File: src/rtl/core_ldq_wb_if.sv
// Bundle for the load-return queue: load issue, bus response, hazard probe
// and register-file writeback.
//
// Handshake: a load is offered with ld_valid and is accepted on the clock
// edge where ld_valid && (!ldq_full || pop). pop means a response
// (rsp_ack || rsp_err) arrives while the queue holds at least one entry.
// ldq_full acts as not-ready. There is no ready on the response side: every
// response is consumed in the cycle it arrives. The writeback
// (wb_valid/wb_rd/wb_data/wb_err) is a one-cycle pulse with no backpressure.
interface core_ldq_wb_if #(
    parameter int DATA_W = 32,
    parameter int REG_AW = 5
);
    logic              ld_valid;
    logic [REG_AW-1:0] ld_rd;
    logic [1:0]        ld_size;
    logic              ld_signed;
    logic [1:0]        ld_addr_lo;
    logic              ldq_full;
    logic              ldq_empty;
    logic              rsp_ack;
    logic              rsp_err;
    logic [DATA_W-1:0] rsp_data;
    logic [REG_AW-1:0] hz_rs_a;
    logic [REG_AW-1:0] hz_rs_b;
    logic              hz_stall;
    logic              wb_valid;
    logic [REG_AW-1:0] wb_rd;
    logic [DATA_W-1:0] wb_data;
    logic              wb_err;
    logic              ldq_fault;

    modport master (
        output ld_valid, ld_rd, ld_size, ld_signed, ld_addr_lo,
        output rsp_ack, rsp_err, rsp_data, hz_rs_a, hz_rs_b,
        input  ldq_full, ldq_empty, hz_stall,
        input  wb_valid, wb_rd, wb_data, wb_err, ldq_fault
    );

    modport slave (
        input  ld_valid, ld_rd, ld_size, ld_signed, ld_addr_lo,
        input  rsp_ack, rsp_err, rsp_data, hz_rs_a, hz_rs_b,
        output ldq_full, ldq_empty, hz_stall,
        output wb_valid, wb_rd, wb_data, wb_err, ldq_fault
    );
endinterface

File: src/rtl/core_ldq_wb.sv
// Load-return queue and writeback stage. It keeps issued loads in order,
// pairs each bus response with the oldest entry, then aligns and extends the
// data into a registered register-file write. It also reports load-use
// hazards so decode can stall.
module core_ldq_wb #(
    parameter int DEPTH  = 4,
    parameter int DATA_W = 32,
    parameter int REG_AW = 5
) (
    input logic         clk,
    input logic         rst,
    core_ldq_wb_if.slave bus
);
    localparam int PTR_W = $clog2(DEPTH);
    localparam int CNT_W = $clog2(DEPTH + 1);

    // Queue storage; contents beyond count are don't-care, so no reset.
    logic [REG_AW-1:0] q_rd     [DEPTH];
    logic [1:0]        q_size   [DEPTH];
    logic              q_signed [DEPTH];
    logic [1:0]        q_lo     [DEPTH];

    logic [PTR_W-1:0]  wr_ptr;
    logic [PTR_W-1:0]  rd_ptr;
    logic [CNT_W-1:0]  count;
    logic              fault_q;
    logic              wb_valid_q;
    logic [REG_AW-1:0] wb_rd_q;
    logic [DATA_W-1:0] wb_data_q;
    logic              wb_err_q;

    logic              full;
    logic              empty;
    logic              rsp;
    logic              pop;
    logic              push;
    logic              overflow;
    logic              spurious;

    logic [REG_AW-1:0] head_rd;
    logic [1:0]        head_size;
    logic              head_signed;
    logic [1:0]        head_lo;

    logic [7:0]        b8;
    logic [15:0]       h16;
    logic [DATA_W-1:0] ext;
    logic              misalign;
    logic              illegal;
    logic              load_err;

    logic              stall;
    logic [PTR_W-1:0]  idx;

    assign full        = (count == CNT_W'(DEPTH));
    assign empty       = (count == '0);
    assign rsp         = bus.rsp_ack | bus.rsp_err;
    assign pop         = rsp & ~empty;
    assign push        = bus.ld_valid & (~full | pop);
    assign overflow    = bus.ld_valid & full & ~pop;
    assign spurious    = rsp & empty;

    assign head_rd     = q_rd[rd_ptr];
    assign head_size   = q_size[rd_ptr];
    assign head_signed = q_signed[rd_ptr];
    assign head_lo     = q_lo[rd_ptr];

    // Select the byte lane(s) of the response for the head entry and extend.
    always_comb begin
        b8       = bus.rsp_data[{head_lo, 3'b000} +: 8];
        h16      = bus.rsp_data[{head_lo[1], 4'b0000} +: 16];
        ext      = '0;
        misalign = 1'b0;
        illegal  = 1'b0;
        case (head_size)
            2'd0: ext = head_signed ? {{(DATA_W-8){b8[7]}}, b8}
                                    : {{(DATA_W-8){1'b0}}, b8};
            2'd1: begin
                ext      = head_signed ? {{(DATA_W-16){h16[15]}}, h16}
                                       : {{(DATA_W-16){1'b0}}, h16};
                misalign = head_lo[0];
            end
            2'd2: begin
                ext      = bus.rsp_data;
                misalign = (head_lo != 2'd0);
            end
            default: illegal = 1'b1;
        endcase
    end

    assign load_err = bus.rsp_err | misalign | illegal;

    // Hazard: any live queue entry or the writeback in flight targets a source.
    always_comb begin
        stall = 1'b0;
        idx   = '0;
        for (int k = 0; k < DEPTH; k++) begin
            idx = rd_ptr + PTR_W'(k);
            if (k < int'(count) && q_rd[idx] != '0 &&
                (q_rd[idx] == bus.hz_rs_a || q_rd[idx] == bus.hz_rs_b))
                stall = 1'b1;
        end
        if (wb_valid_q && wb_rd_q != '0 &&
            (wb_rd_q == bus.hz_rs_a || wb_rd_q == bus.hz_rs_b))
            stall = 1'b1;
    end

    // Write the accepted load into the tail slot.
    always_ff @(posedge clk) begin
        if (push) begin
            q_rd[wr_ptr]     <= bus.ld_rd;
            q_size[wr_ptr]   <= bus.ld_size;
            q_signed[wr_ptr] <= bus.ld_signed;
            q_lo[wr_ptr]     <= bus.ld_addr_lo;
        end
    end

    // Pointers, occupancy, sticky fault and the registered writeback stage.
    always_ff @(posedge clk or negedge rst) begin
        if (!rst) begin
            wr_ptr     <= '0;
            rd_ptr     <= '0;
            count      <= '0;
            fault_q    <= 1'b0;
            wb_valid_q <= 1'b0;
            wb_rd_q    <= '0;
            wb_data_q  <= '0;
            wb_err_q   <= 1'b0;
        end else begin
            if (push) wr_ptr <= wr_ptr + PTR_W'(1);
            if (pop)  rd_ptr <= rd_ptr + PTR_W'(1);
            if (push && !pop)      count <= count + CNT_W'(1);
            else if (pop && !push) count <= count - CNT_W'(1);
            if (overflow || spurious) fault_q <= 1'b1;
            wb_valid_q <= pop & (load_err | (head_rd != '0));
            wb_err_q   <= pop & load_err;
            wb_rd_q    <= pop ? head_rd : '0;
            wb_data_q  <= (pop && !load_err) ? ext : '0;
        end
    end

    assign bus.ldq_full  = full;
    assign bus.ldq_empty = empty;
    assign bus.hz_stall  = stall;
    assign bus.wb_valid  = wb_valid_q;
    assign bus.wb_rd     = wb_rd_q;
    assign bus.wb_data   = wb_data_q;
    assign bus.wb_err    = wb_err_q;
    assign bus.ldq_fault = fault_q;
endmodule

File: src/flat_wrapper.sv
// flat-port wrapper written by rule: the top's interface ports become plain ports
module core_ldq_wb_flat 
#(
    parameter int DEPTH  = 4,
    parameter int DATA_W = 32,
    parameter int REG_AW = 5
)
  (clk, rst, bus_ld_valid, bus_ld_rd, bus_ld_size, bus_ld_signed, bus_ld_addr_lo, bus_rsp_ack, bus_rsp_err, bus_rsp_data, bus_hz_rs_a, bus_hz_rs_b, bus_ldq_full, bus_ldq_empty, bus_hz_stall, bus_wb_valid, bus_wb_rd, bus_wb_data, bus_wb_err, bus_ldq_fault);
  core_ldq_wb_if #(.DATA_W(DATA_W), .REG_AW(REG_AW)) bus_i ();
  input logic clk;
  input logic rst;
  input wire logic [$bits(bus_i.ld_valid)-1:0] bus_ld_valid;
  input wire logic [$bits(bus_i.ld_rd)-1:0] bus_ld_rd;
  input wire logic [$bits(bus_i.ld_size)-1:0] bus_ld_size;
  input wire logic [$bits(bus_i.ld_signed)-1:0] bus_ld_signed;
  input wire logic [$bits(bus_i.ld_addr_lo)-1:0] bus_ld_addr_lo;
  input wire logic [$bits(bus_i.rsp_ack)-1:0] bus_rsp_ack;
  input wire logic [$bits(bus_i.rsp_err)-1:0] bus_rsp_err;
  input wire logic [$bits(bus_i.rsp_data)-1:0] bus_rsp_data;
  input wire logic [$bits(bus_i.hz_rs_a)-1:0] bus_hz_rs_a;
  input wire logic [$bits(bus_i.hz_rs_b)-1:0] bus_hz_rs_b;
  output wire logic [$bits(bus_i.ldq_full)-1:0] bus_ldq_full;
  output wire logic [$bits(bus_i.ldq_empty)-1:0] bus_ldq_empty;
  output wire logic [$bits(bus_i.hz_stall)-1:0] bus_hz_stall;
  output wire logic [$bits(bus_i.wb_valid)-1:0] bus_wb_valid;
  output wire logic [$bits(bus_i.wb_rd)-1:0] bus_wb_rd;
  output wire logic [$bits(bus_i.wb_data)-1:0] bus_wb_data;
  output wire logic [$bits(bus_i.wb_err)-1:0] bus_wb_err;
  output wire logic [$bits(bus_i.ldq_fault)-1:0] bus_ldq_fault;
  assign bus_i.ld_valid = bus_ld_valid;
  assign bus_i.ld_rd = bus_ld_rd;
  assign bus_i.ld_size = bus_ld_size;
  assign bus_i.ld_signed = bus_ld_signed;
  assign bus_i.ld_addr_lo = bus_ld_addr_lo;
  assign bus_i.rsp_ack = bus_rsp_ack;
  assign bus_i.rsp_err = bus_rsp_err;
  assign bus_i.rsp_data = bus_rsp_data;
  assign bus_i.hz_rs_a = bus_hz_rs_a;
  assign bus_i.hz_rs_b = bus_hz_rs_b;
  assign bus_ldq_full = bus_i.ldq_full;
  assign bus_ldq_empty = bus_i.ldq_empty;
  assign bus_hz_stall = bus_i.hz_stall;
  assign bus_wb_valid = bus_i.wb_valid;
  assign bus_wb_rd = bus_i.wb_rd;
  assign bus_wb_data = bus_i.wb_data;
  assign bus_wb_err = bus_i.wb_err;
  assign bus_ldq_fault = bus_i.ldq_fault;
  core_ldq_wb #(.DEPTH(DEPTH), .DATA_W(DATA_W), .REG_AW(REG_AW)) u_core (.clk(clk), .rst(rst), .bus(bus_i));
endmodule
File: config.mk
export PLATFORM = ihp-sg13g2
export DESIGN_NAME = core_ldq_wb_flat
export DESIGN_NICKNAME = d
export VERILOG_FILES = /design/src/rtl/core_ldq_wb_if.sv /design/src/rtl/core_ldq_wb.sv /design/src/flat_wrapper.sv
export SDC_FILE = /design/constraint.sdc
export NUM_CORES = 1
export LEC_CHECK = 0
export BUFFER_PORTS_ARGS = -buffer_cell sg13g2_buf_4
export CAP_MARGIN = 20
export CORE_MARGIN = 20
export CORE_UTILIZATION = 57
export DETAILED_ROUTE_END_ITERATION = 12
export PLACE_DENSITY = 0.82
export SLEW_MARGIN = 20
export SYNTH_ARGS = -nofsm -noshare
export SYNTH_HDL_FRONTEND = slang
export SYNTH_SLANG_ARGS = --single-unit
export TNS_END_PERCENT = 30
File: constraint.sdc
create_clock -name clk -period 1.6 [get_ports clk]
set_input_delay 0.08 -clock clk [delete_from_list [all_inputs] [get_ports clk]]
set_output_delay 0.08 -clock clk [all_outputs]
set_load 0.02 [all_outputs]
==> key figures, run 1 <==
Status
  – Status: finished with violations
  – Failing checks: fanout limit, setup timing

STA
  – Relative slew slack: 0.875
  – Fmax: 532 MHz
  – Final setup viols: 5
  – Unrepaired setup endpoints after global routing: true
  – Max-slew violation count: 0
  – Final-report hold violation count: 0
  – Slew @ Worst Pin: 0.313 ns
  – Part of the cycle the worst path needs: 1.18
  – Setup TNS: -0.518 ns
  – Max-fanout violation count: 1
  – Minimum clock period: 1.88 ns
  – Worst Slack Setup Final: -0.281 ns
  – Skew final: between 0.004 and 0.005 ns

Routing
  – 1st-iter DRT viols: 256
  – Post-Route WL: 22100 um
  – Antenna-violating nets left: 0
  – DRC: 0
  – Drt wl/cell: around 31 um
  – Drt via density: between 6 and 7
  – Metal3 wire len: 9300 um
  – Detailed Routing Iterations Pass 1: 4
  – Metal4 WL: between 1000 and 1500 um
  – Vias: 4532
  – WL Metal2: about 11000 um

Floorplan
  – Die X: ~170 um
  – IO Count: 100
  – Core Area: 16100 um2
  – Floorplan row count: 33
  – DIE AREA: 28700 um2
  – Die extent in y: roughly 170 um
  – Initial Util: 0.592
  – Tap cells: 0

Pwr
  – Combinational Power Share: 0.521
  – VDD IR-drop max: ~0.018 V
  – Pleak: 335 nW
  – Pwr dens: between 900 and 1000 nW/um2
  – Internal power: roughly 8.5 mW
  – Power share of the sequential group: 0.374
  – Overall power: about 13 mW
  – Clock group share of total power: 0.105
  – Sw Share: 0.332
  – P_sw: 4.21 mW

Yosys
  – Leading area contributor after synthesis: dfrbpq_1
  – Synth top area share: 0.447
  – Mean post-synth cell area: 19.9 um2
  – Top cells by area, synth: dfrbpq_1, mux2_1, mux4_1
  – Synthesized instance count: 479
  – Mapped Area: ~9500 um2
  – Ys flop type: dfrbpq_1
  – Synth warnings: 1
  – Yosys cell types: 39
  – Sequential share of the synthesized area: 0.447
  – Seq cells post-synth: 87

Final layout
  – Final nets: ~770
  – P&R area growth vs syn: 33.8%
  – Commonest non-fill, non-tap cell in the layout: buf_4
  – Finished Cell Area: 12800 um2
  – Ant. Diodes: 0
  – Share of layout cells above drive strength 1: 0.240
  – Post-Layout Cell Count: 717
  – Most frequent cells in the layout: buf_4, dfrbpq_1, mux2_1, buf_1, dlygate4sd3_1

CTS
  – Clock Latency Late Sink: around 0.33 ns
  – Root Buffer: buf_4
  – CTS H-tree lvls: 4
  – Clock Pin Slew Worst Setup and Hold Paths: 0.04 ns
  – Max Root-Sink Buffers: 2
  – CTS Buf Count: 17
  – Clk sinks: 87
  – CTS tree: built

Critical path
  – Crit path from: u_core.rd_ptr[1]$_DFFE_PN0P_
  – CP required: 1.52 ns
  – CP arrival: 1.80 ns
  – R2R Setup Slk: -0.20 ns
  – CP endpoint kind: output pin
  – Worst reg-to-reg path cell count: 17
  – RR Startpoint: u_core.rd_ptr[0]$_DFFE_PN0P_
  – Reg2reg end: u_core.bus.wb_rd[1]$_DFF_PN0_
  – Setup CP Type: flip-flop to output pin
  – Critical path startpoint category: flip-flop
  – Worst-path fanout max: 6

Hold path
  – HP Class: primary input to flip-flop
  – Hold path startpoint: bus_rsp_data[10]
  – Worst Hold End: u_core.bus.wb_data[10]$_DFF_PN0_
  – Worst Hold Depth: 3

Placed design
  – DP HPWL: around 16000 um
  – GPL Wtd Cong: 0.588
  – Port-buffer cells: 99
  – Placed Area: roughly 11000 um2
  – Cell count after placement: slightly above 600

GRT
  – Global-route wire length before repair: 32300 um
  – Initial antenna violation count: 0
  – Remaining Overflow, GRT: 0
  – Total global-route track usage: 0.101
  – Largest net degree at the start of global routing: 17
  – Number of global-route vias before repair: around 4500

Job
  – Max Cap Viol: 0
==> synth_stat cells (2+ instances only) <==
library cell	number
a21o_1	6
a21oi_1	32
a21oi_2	3
a221oi_1	11
a22oi_1	8
and2_1	7
buf_1	12
buf_16	5
buf_2	18
buf_8	4
dfrbpq_1	87
inv_1	7
mux2_1	67
mux4_1	19
nand2_1	25
nand2b_1	4
nand3_1	12
nor2_1	39
nor2_2	2
nor2b_1	6
nor3_1	15
nor3_2	3
nor4_1	3
o21ai_1	12
or2_1	5
xnor2_1	28
xor2_1	27
==> power by group through the flow <==
stage / clock (mW) / combinational, mW / sequential, mW
5_1_grt: 1.43 / 7.00 / 4.83
2_1_floorplan: 0 / 4.40 / 4.74
3_5_place_dp: 0 / 5.59 / 4.73
3_3_place_gp: 0 / 5.44 / 4.69
4_1_cts: 1.34 / 5.95 / 4.73
6_report: 1.33 / 6.62 / 4.75
==> state kept, by name, summed over array words and instances (netlist names) <==
| signal | cells |
|---|---|
| u_core.bus.wb_data | 32 |
| u_core.wr_ptr | 2 |
| u_core.q_signed | 4 |
| u_core.count | 3 |
| u_core.bus.wb_valid | 1 |
| u_core.q_lo | 8 |
| u_core.bus.wb_err | 1 |
| u_core.bus.ldq_fault | 1 |
| u_core.q_size | 8 |
| u_core.rd_ptr | 2 |
| u_core.bus.wb_rd | 5 |
| u_core.q_rd | 20 |
==> how the worst max path moves through the flow <==
stage | to | slack (ns) | cells past startpoint
after floorplan | u_core.bus.wb_data[27]$_DFF_PN0_ | 0.22 | 10
after global placement | bus_hz_stall | 0.05 | 10
after detailed placement | bus_hz_stall | 0.03 | 10
after CTS | bus_hz_stall | -0.19 | 9
after global routing | bus_hz_stall | -0.41 | 9
final | bus_hz_stall | -0.28 | 9
==> metrics by stage <==
step	hold WS, ns	utilization	setup WS, ns
3_5_place_dp	0.266	0.690	0.0254
3_3_place_gp	0.264	0.690	0.0525
2_1_floorplan	0.177	-	0.222
6_report	0.0353	0.793	-0.281
4_1_cts	0.000805	0.773	-0.192
5_1_grt	0.0194	0.793	-0.413
==> per-layer routing <==
metal / global-route usage / part of all wire / up-vias
Metal2: 0.265 / 0.51 / 2094
Metal5: 0 / 0.0024 / -
Metal1: - / - / 2216
Metal4: 0.00498 / 0.066 / 9
Metal3: 0.148 / 0.42 / 213
==> cell families (layout without fill, tap and decap cells) <==
group                  Yosys count  after routing  synth area share
AND/OR/NAND/NOR                128            128             0.116
multiplexers                    87             87             0.205
flip-flops                      87             87             0.447
buffers and inverters           48            247            0.0662
other                            1             40          0.000761
XOR/XNOR                        55             55            0.0837
AO/OA/AOI/OAI                   73             73            0.0817
==> critical path, cell delays in order (launching register included) <==
cell	delay, ns
dfrbpq_2	0.25
buf_8	0.11
mux4_1	0.27
xor2_1	0.13
a221oi_1	0.14
nand4_1	0.14
a221oi_1	0.15
or3_1	0.11
a21o_1	0.09
buf_8	0.08
==> cell type report <==
class                           count  area, um2
Inverter                            8       45.4
Timing Repair Buffer              213       3010
Multi-Input combinational cell    343       4710
Clock buffer                       17        392
Sequential cell                    87       4270
Clock inverter                      9       49.0
Tie cell                           40        290
Fill cell                         570       3340
==> what timing repair did <==
action	CTS	global route
setup buffers	7	19
pin swaps	4	6
hold endpoints to repair	75	1
setup endpoints to repair	1	33
resized for setup	25	31
hold buffers	42	1
Note: power is estimated with default switching activity, not from simulation.
==> run 2: changes to the inputs <==
--- a/config.mk
+++ b/config.mk
@@ -5,11 +5,13 @@
 export SDC_FILE = /design/constraint.sdc
 export NUM_CORES = 1
 export LEC_CHECK = 0
+export ABC_AREA = 1
 export BUFFER_PORTS_ARGS = -buffer_cell sg13g2_buf_4
 export CAP_MARGIN = 20
 export CORE_MARGIN = 20
 export CORE_UTILIZATION = 57
 export DETAILED_ROUTE_END_ITERATION = 12
+export GPL_TIMING_DRIVEN = 1
 export PLACE_DENSITY = 0.82
 export SLEW_MARGIN = 20
 export SYNTH_ARGS = -nofsm -noshare
==> key figures, run 2 <==
CTS
  – Clk sinks: 87 (unchanged)
  – Clock Pin Slew Worst Setup and Hold Paths: 0.04 ns (about the same)
  – Root Buffer: buf_4
  – CTS tree: built
  – CTS Buf Count: 17 (unchanged)
  – Clock Latency Late Sink: 0.33 ns (about the same)
  – CTS H-tree lvls: 4 (unchanged)
  – Max Root-Sink Buffers: 2 (unchanged)

Status
  – Status: finished with violations
  – Failing checks: fanout limit, setup timing

Final layout
  – Ant. Diodes: 0 (unchanged)
  – Final nets: 993 (+29%)
  – P&R area growth vs syn: 32.1%
  – Share of layout cells above drive strength 1: 0.231 (-0.00871)
  – Most frequent cells in the layout: nand2_1, buf_4, dfrbpq_1, inv_1, o21ai_1
  – Fin util: 0.787 (-0.00529)
  – Register Area: 4270 um2 (unchanged)
  – Fill count: 616 (+8.1%)
  – Area occupied by multi-input gates: 4660 um2 (-1.2%)
  – Largest register FFs: 32 (unchanged)
  – Commonest non-fill, non-tap cell in the layout: nand2_1

STA
  – Final setup viols: 8 (+3)
  – Slew @ Worst Pin: 0.366 ns (+0.0526 ns)
  – Max-slew violation count: 0 (unchanged)
  – Unrepaired setup endpoints after global routing: true
  – Relative slew slack: 0.854 (-0.0210)
  – Part of the cycle the worst path needs: 1.11 (-0.0662)
  – Max-fanout violation count: 1 (unchanged)
  – Worst Slack Setup Final: -0.175 ns (+0.106 ns)
  – Skew final: 0.00713 ns (+0.00217 ns)
  – Hold_ws: 0.0110 ns (-0.0243 ns)
  – Fmax: 563 MHz (+6.0%)
  – Minimum clock period: 1.78 ns (-0.106 ns)
  – Setup TNS: -0.298 ns (+0.221 ns)
  – Final-report hold violation count: 0 (unchanged)

Critical path
  – CP required: 1.52 ns (about the same)
  – CP endpoint kind: output pin
  – Setup CP Type: flip-flop to output pin
  – Critical path startpoint category: flip-flop
  – RR Startpoint: u_core.rd_ptr[0]$_DFFE_PN0P_
  – Worst-path fanout max: 8 (+2)
  – Crit path from: u_core.rd_ptr[0]$_DFFE_PN0P_
  – CP arrival: 1.70 ns (-0.10 ns)

Hold path
  – Hold path startpoint: bus_ld_valid
  – HP Class: primary input to flip-flop

Placed design
  – Port-buffer cells: 99 (unchanged)
  – GPL Wtd Cong: 0.478 (-19%)
  – DP HPWL: 17300 um (+11%)

GRT
  – Number of global-route vias before repair: 5231 (+17%)
  – Remaining Overflow, GRT: 0 (unchanged)
  – Total global-route track usage: 0.104 (+0.00377)
  – Largest net degree at the start of global routing: 17 (unchanged)
  – Global-route wire length before repair: 34700 um (+7.2%)
  – Initial antenna violation count: 0 (unchanged)

Routing
  – Drt wl/cell: 24.8 um (-19%)
  – Antenna-violating nets left: 0 (unchanged)
  – Detailed Routing Iterations Pass 1: 4 (unchanged)
  – Drt via density: 5.96 (-5.7%)
  – Post-Route WL: 23400 um (+6.2%)
  – 1st-iter DRT viols: 415 (+62%)
  – DRC: 0 (unchanged)
  – Vias: 5621 (+24%)

Floorplan
  – DIE AREA: 29000 um2 (+1.0%)
  – Floorplan row count: 33 (unchanged)
  – Die extent in y: 170 um (+0.52%)
  – Tap cells: 0 (unchanged)
  – Core Area: 16200 um2 (+0.74%)
  – IO Count: 100 (unchanged)
  – Die X: 170 um (+0.52%)
  – Initial Util: 0.596 (+0.00368)

Yosys
  – Yosys cell types: 31 (-21%)
  – Synthesized instance count: 708 (+48%)
  – Ys flop type: dfrbpq_1
  – Synth top area share: 0.441 (-0.00603)
  – Top cells by area, synth: dfrbpq_1, nand2_1, o21ai_1
  – Seq cells post-synth: 87 (unchanged)
  – Mean post-synth cell area: 13.7 um2 (-31%)
  – Sequential share of the synthesized area: 0.441 (-0.00603)
  – Mapped Area: 9670 um2 (+1.4%)
  – Most frequent cell after synthesis: nand2_1
  – Leading area contributor after synthesis: dfrbpq_1
  – Commonest cells post-synth: nand2_1, dfrbpq_1, nor2_1
  – Synth warnings: 1 (unchanged)

Pwr
  – VDD IR-drop max: 0.0212 V (+20%)
  – Pwr dens: 993 nW/um2 (about the same)
  – Pleak: 332 nW (-0.91%)

Job
  – Max Cap Viol: 0 (unchanged)
## run 2: worst max-delay path: stages, from the launching register on
cell and delay (ns):
dfrbpq_2 0.23, buf_8 0.11, xnor2_1 0.13, buf_2 0.16, nand2_1 0.07, o21ai_1 0.05, buf_2 0.13, xnor2_1 0.07
nor2_1 0.09, nand3_1 0.10, nand2_2 0.05, a21oi_2 0.06, nand2_2 0.05, buf_8 0.07
## run 2: layer usage
metal / share of wire / GRT usage / routed length, um
Metal3: 0.41 / 0.151 / 9500
Metal5: 0 / 0 / 0
Metal2: 0.52 / 0.279 / 12200
Metal4: 0.075 / 0.00269 / 1760
## run 2: layout make-up
class,count,area share
Tie cell,40,0.0227
Inverter,68,0.0314
Timing Repair Buffer,205,0.213
Clock inverter,9,0.00383
Sequential cell,87,0.334
Clock buffer,17,0.0307
Multi-Input combinational cell,517,0.364
## run 2: report_power, final
part	switching (mW)	internal, mW
Sequential	0.392	4.26
Combinational	3.90	2.78
Clock	0.588	0.770
Total	4.88	7.81
## run 2: repair_timing
item / CTS / global route
hold endpoints to repair: 46 / 2
hold buffers: 24 / 1
endpoints found under the setup margin: 6 / 47
setup buffers: 8 / 13
pin swaps: 12 / 6
gates resized for setup: 24 / 30
## run 2: kinds of logic after synthesis
family          synth area share
compound gates             0.127
xor+xnor                  0.0540
buf+inv                   0.0846
flops                      0.441
mux                      0.00188
other cells             0.000750
simple gates               0.291
## run 2: path summary, 6_finish.rpt
| kind | to | slack (ns) | cells after the start |
|---|---|---|---|
| setup / recovery | bus_hz_stall | -0.18 | 13 |
| hold / removal | u_core.wr_ptr[0]$_DFFE_PN0P_ | 0.01 | 3 |
| setup reg to reg | u_core.bus.wb_data[9]$_DFF_PN0_ | -0.06 | 9 |
| hold reg to reg | u_core.q_lo[0][1]$_DFFE_PP_ | 0.29 | 2 |
| max in group asynchronous | u_core.rd_ptr[0]$_DFFE_PN0P_ | 0.79 | 4 |
| min in group asynchronous | u_core.bus.wb_data[27]$_DFF_PN0_ | 0.33 | 2 |
## run 2: through the flow
stage          instances  instance area [um2]  setup slack (ns)  power, mW
6_report             943                12800            -0.175       12.7
5_1_grt              943                12800            -0.321       13.4
4_1_cts              929                12500            -0.139       12.1
3_5_place_dp         871                11500           -0.0291       10.4
3_3_place_gp         871                11500            0.0570       10.2
2_1_floorplan        747                 9960             0.309       8.66
==> run 3: changes to the inputs <==
--- a/config.mk
+++ b/config.mk
@@ -5,14 +5,13 @@
 export SDC_FILE = /design/constraint.sdc
 export NUM_CORES = 1
 export LEC_CHECK = 0
-export ABC_AREA = 1
 export BUFFER_PORTS_ARGS = -buffer_cell sg13g2_buf_4
 export CAP_MARGIN = 20
 export CORE_MARGIN = 20
 export CORE_UTILIZATION = 57
 export DETAILED_ROUTE_END_ITERATION = 12
 export GPL_TIMING_DRIVEN = 1
-export PLACE_DENSITY = 0.82
+export PLACE_DENSITY = 0.93
 export SLEW_MARGIN = 20
 export SYNTH_ARGS = -nofsm -noshare
 export SYNTH_HDL_FRONTEND = slang
==> key figures, run 3 (synthesis results as in run 1) <==
Pwr
  – Pleak: 358 nW (+7.9%)
  – Pwr dens: 1030 nW/um2 (+3.5%)
  – VDD IR-drop max: 0.0151 V (-29%)
  – Overall power: 12.9 mW (+1.4%)

GRT
  – Largest net degree at the start of global routing: 17 (unchanged)
  – Remaining Overflow, GRT: 0 (unchanged)
  – GR Util Metal4: 0.0250 (+0.0223)
  – GR Util Metal2: 0.311 (+0.0314)
  – Total global-route track usage: 0.115 (+0.0109)
  – Global-route wire length before repair: 36300 um (+4.7%)
  – Metal3 GRT Util: 0.149 (-0.00235)
  – Number of global-route vias before repair: 4707 (-10%)
  – Initial antenna violation count: 0 (unchanged)
  – Busiest grt layer: Metal2

Critical path
  – RR Startpoint: u_core.rd_ptr[0]$_DFFE_PN0P_
  – Worst-path fanout max: 6 (-2)
  – Worst reg-to-reg path cell count: 8 (-1)
  – Setup CP Type: flip-flop to output pin
  – CP arrival: 1.85 ns (+0.15 ns)
  – Crit path from: u_core.rd_ptr[0]$_DFFE_PN0P_
  – R2R Setup Slk: -0.02 ns (+0.04 ns)
  – Critical path startpoint category: flip-flop
  – CP endpoint kind: output pin
  – CP endpoint: bus_hz_stall
  – CP required: 1.52 ns (about the same)
  – Reg2reg end: u_core.bus.wb_data[20]$_DFF_PN0_

STA
  – Hold_ws: 0.0104 ns (-0.000553 ns)
  – Relative slew slack: 0.887 (+0.0325)
  – Slew @ Worst Pin: 0.284 ns (-0.0815 ns)
  – Skew final: 0.00864 ns (+0.00151 ns)
  – Unrepaired setup endpoints after global routing: true
  – Max-fanout violation count: 1 (unchanged)
  – Final setup viols: 3 (-5)
  – Fmax: 518 MHz (-8.0%)
  – Final-report hold violation count: 0 (unchanged)
  – Worst Slack Setup Final: -0.329 ns (-0.154 ns)
  – Part of the cycle the worst path needs: 1.21 (+0.0964)
  – Max-slew violation count: 0 (unchanged)
  – Setup TNS: -0.357 ns (-0.0593 ns)
  – Minimum clock period: 1.93 ns (+0.154 ns)

Routing
  – Vias: 5073 (-9.7%)
  – Detailed Routing Iterations Pass 1: 4 (unchanged)
  – DRC: 0 (unchanged)
  – Drt wl/cell: 38.1 um (+54%)
  – 1st-iter DRT viols: 463 (+12%)
  – Post-Route WL: 27100 um (+16%)
  – Drt via density: 7.14 (+20%)
  – Antenna-violating nets left: 0 (unchanged)

Final layout
  – Largest register FFs: 32 (unchanged)
  – Commonest non-fill, non-tap cell in the layout: buf_4
  – Final nets: 761 (-23%)
  – P&R area growth vs syn: 31.2%
  – Post-Layout Cell Count: 711 (-25%)
  – Share of layout cells above drive strength 1: 0.235 (+0.00370)
  – Most frequent cells in the layout: buf_4, dfrbpq_1, mux2_1, buf_1, dlygate4sd3_1
  – Ant. Diodes: 0 (unchanged)

Floorplan
  – Die extent in y: 169 um (-0.52%)
  – Core Area: 16100 um2 (-0.74%)
  – IO Count: 100 (unchanged)
  – Die X: 169 um (-0.52%)
  – DIE AREA: 28700 um2 (-1.0%)
  – Initial Util: 0.592 (-0.00368)
  – Tap cells: 0 (unchanged)
  – Floorplan row count: 33 (unchanged)

Hold path
  – HP Class: primary input to flip-flop

CTS
  – CTS H-tree lvls: 4 (unchanged)
  – CTS tree: built
  – Clock Pin Slew Worst Setup and Hold Paths: 0.04 ns (about the same)
  – Clock Latency Late Sink: 0.35 ns (+0.02 ns)
  – CTS Buf Count: 17 (unchanged)
  – Clk sinks: 87 (unchanged)
  – Root Buffer: buf_4
  – Max Root-Sink Buffers: 2 (unchanged)

Placed design
  – Cell count after placement: 623 (-28%)
  – DP HPWL: 16000 um (-7.2%)
  – GPL Wtd Cong: 0.589 (+23%)
  – Port-buffer cells: 99 (unchanged)
  – Pre-CTS WS: 0.00177 ns (+0.0308 ns)

Job
  – Max Cap Viol: 0 (unchanged)

Status
  – Status: finished with violations
  – Failing checks: fanout limit, setup timing
[run 3: cell count changes in the layout (fill, tap and decap cells not counted), moves of 16 or more]
cell           delta
nand2_1         -136
mux2_1           +64
o21ai_1          -58
inv_1            -54
nor2_1           -32
nand3_1          -30
nand2_2          -26
xor2_1           +24
mux4_1           +19
nor2_2           -18
dlygate4sd3_1    +16
[run 3: how the worst min path moves through the flow]
stage                     slack, ns                               end  depth (start not counted)             start
after detailed placement       0.27  u_core.bus.wb_data[30]$_DFF_PN0_                          3  bus_rsp_data[30]
after global routing          -0.01  u_core.bus.wb_data[14]$_DFF_PN0_                          3  bus_rsp_data[14]
after global placement         0.27  u_core.bus.wb_data[22]$_DFF_PN0_                          3  bus_rsp_data[22]
after floorplan                0.18  u_core.bus.ldq_fault$_DFFE_PN0P_                          0               rst
after CTS                     0.003  u_core.bus.wb_data[14]$_DFF_PN0_                          3  bus_rsp_data[14]
final                          0.01  u_core.bus.wb_data[14]$_DFF_PN0_                          3  bus_rsp_data[14]
[run 3: what timing repair did]
item	CTS	global route
pin swaps	5	5
setup endpoints to repair	5	33
hold endpoints to repair	73	0
gates resized for setup	7	27
hold buffers	41	0
setup buffers	7	14
[run 3: area by class of cell]
class                           count  area [um2]
Timing Repair Buffer              207        2780
Fill cell                         526        3590
Inverter                            8        45.4
Tie cell                           40         290
Clock inverter                      9        49.0
Sequential cell                    87        4270
Clock buffer                       17         392
Multi-Input combinational cell    343        4700
[run 3: metrics by stage]
stage / util / area, um2
floorplan: - / 9820
global placement: 0.690 / 11100
detailed placement: 0.690 / 11100
CTS: 0.763 / 12300
global route: 0.777 / 12500
finish: 0.777 / 12500
[run 3: report_power, final]
group          switching, mW  internal, mW
Sequential             0.575          4.23
Combinational           3.41          3.27
Clock                  0.613         0.772
Total                   4.60          8.27
[run 3: metal layers]
metal | share of wire | wire, um | vias to the layer above
Metal1 | - | - | 2201
Metal2 | 0.47 | 12800 | 2379
Metal3 | 0.37 | 10000 | 482
Metal4 | 0.16 | 4230 | 11
Metal5 | 0.0017 | 46 | -
[run 3: critical path, cell delays in order, from the launching register on]
cell      delay (ns)
dfrbpq_2        0.21
buf_8           0.11
mux4_1          0.30
xor2_1          0.14
nor3_2          0.12
nand3_1         0.12
a21o_1          0.16
o21ai_1         0.11
a21o_1          0.14
buf_4           0.10
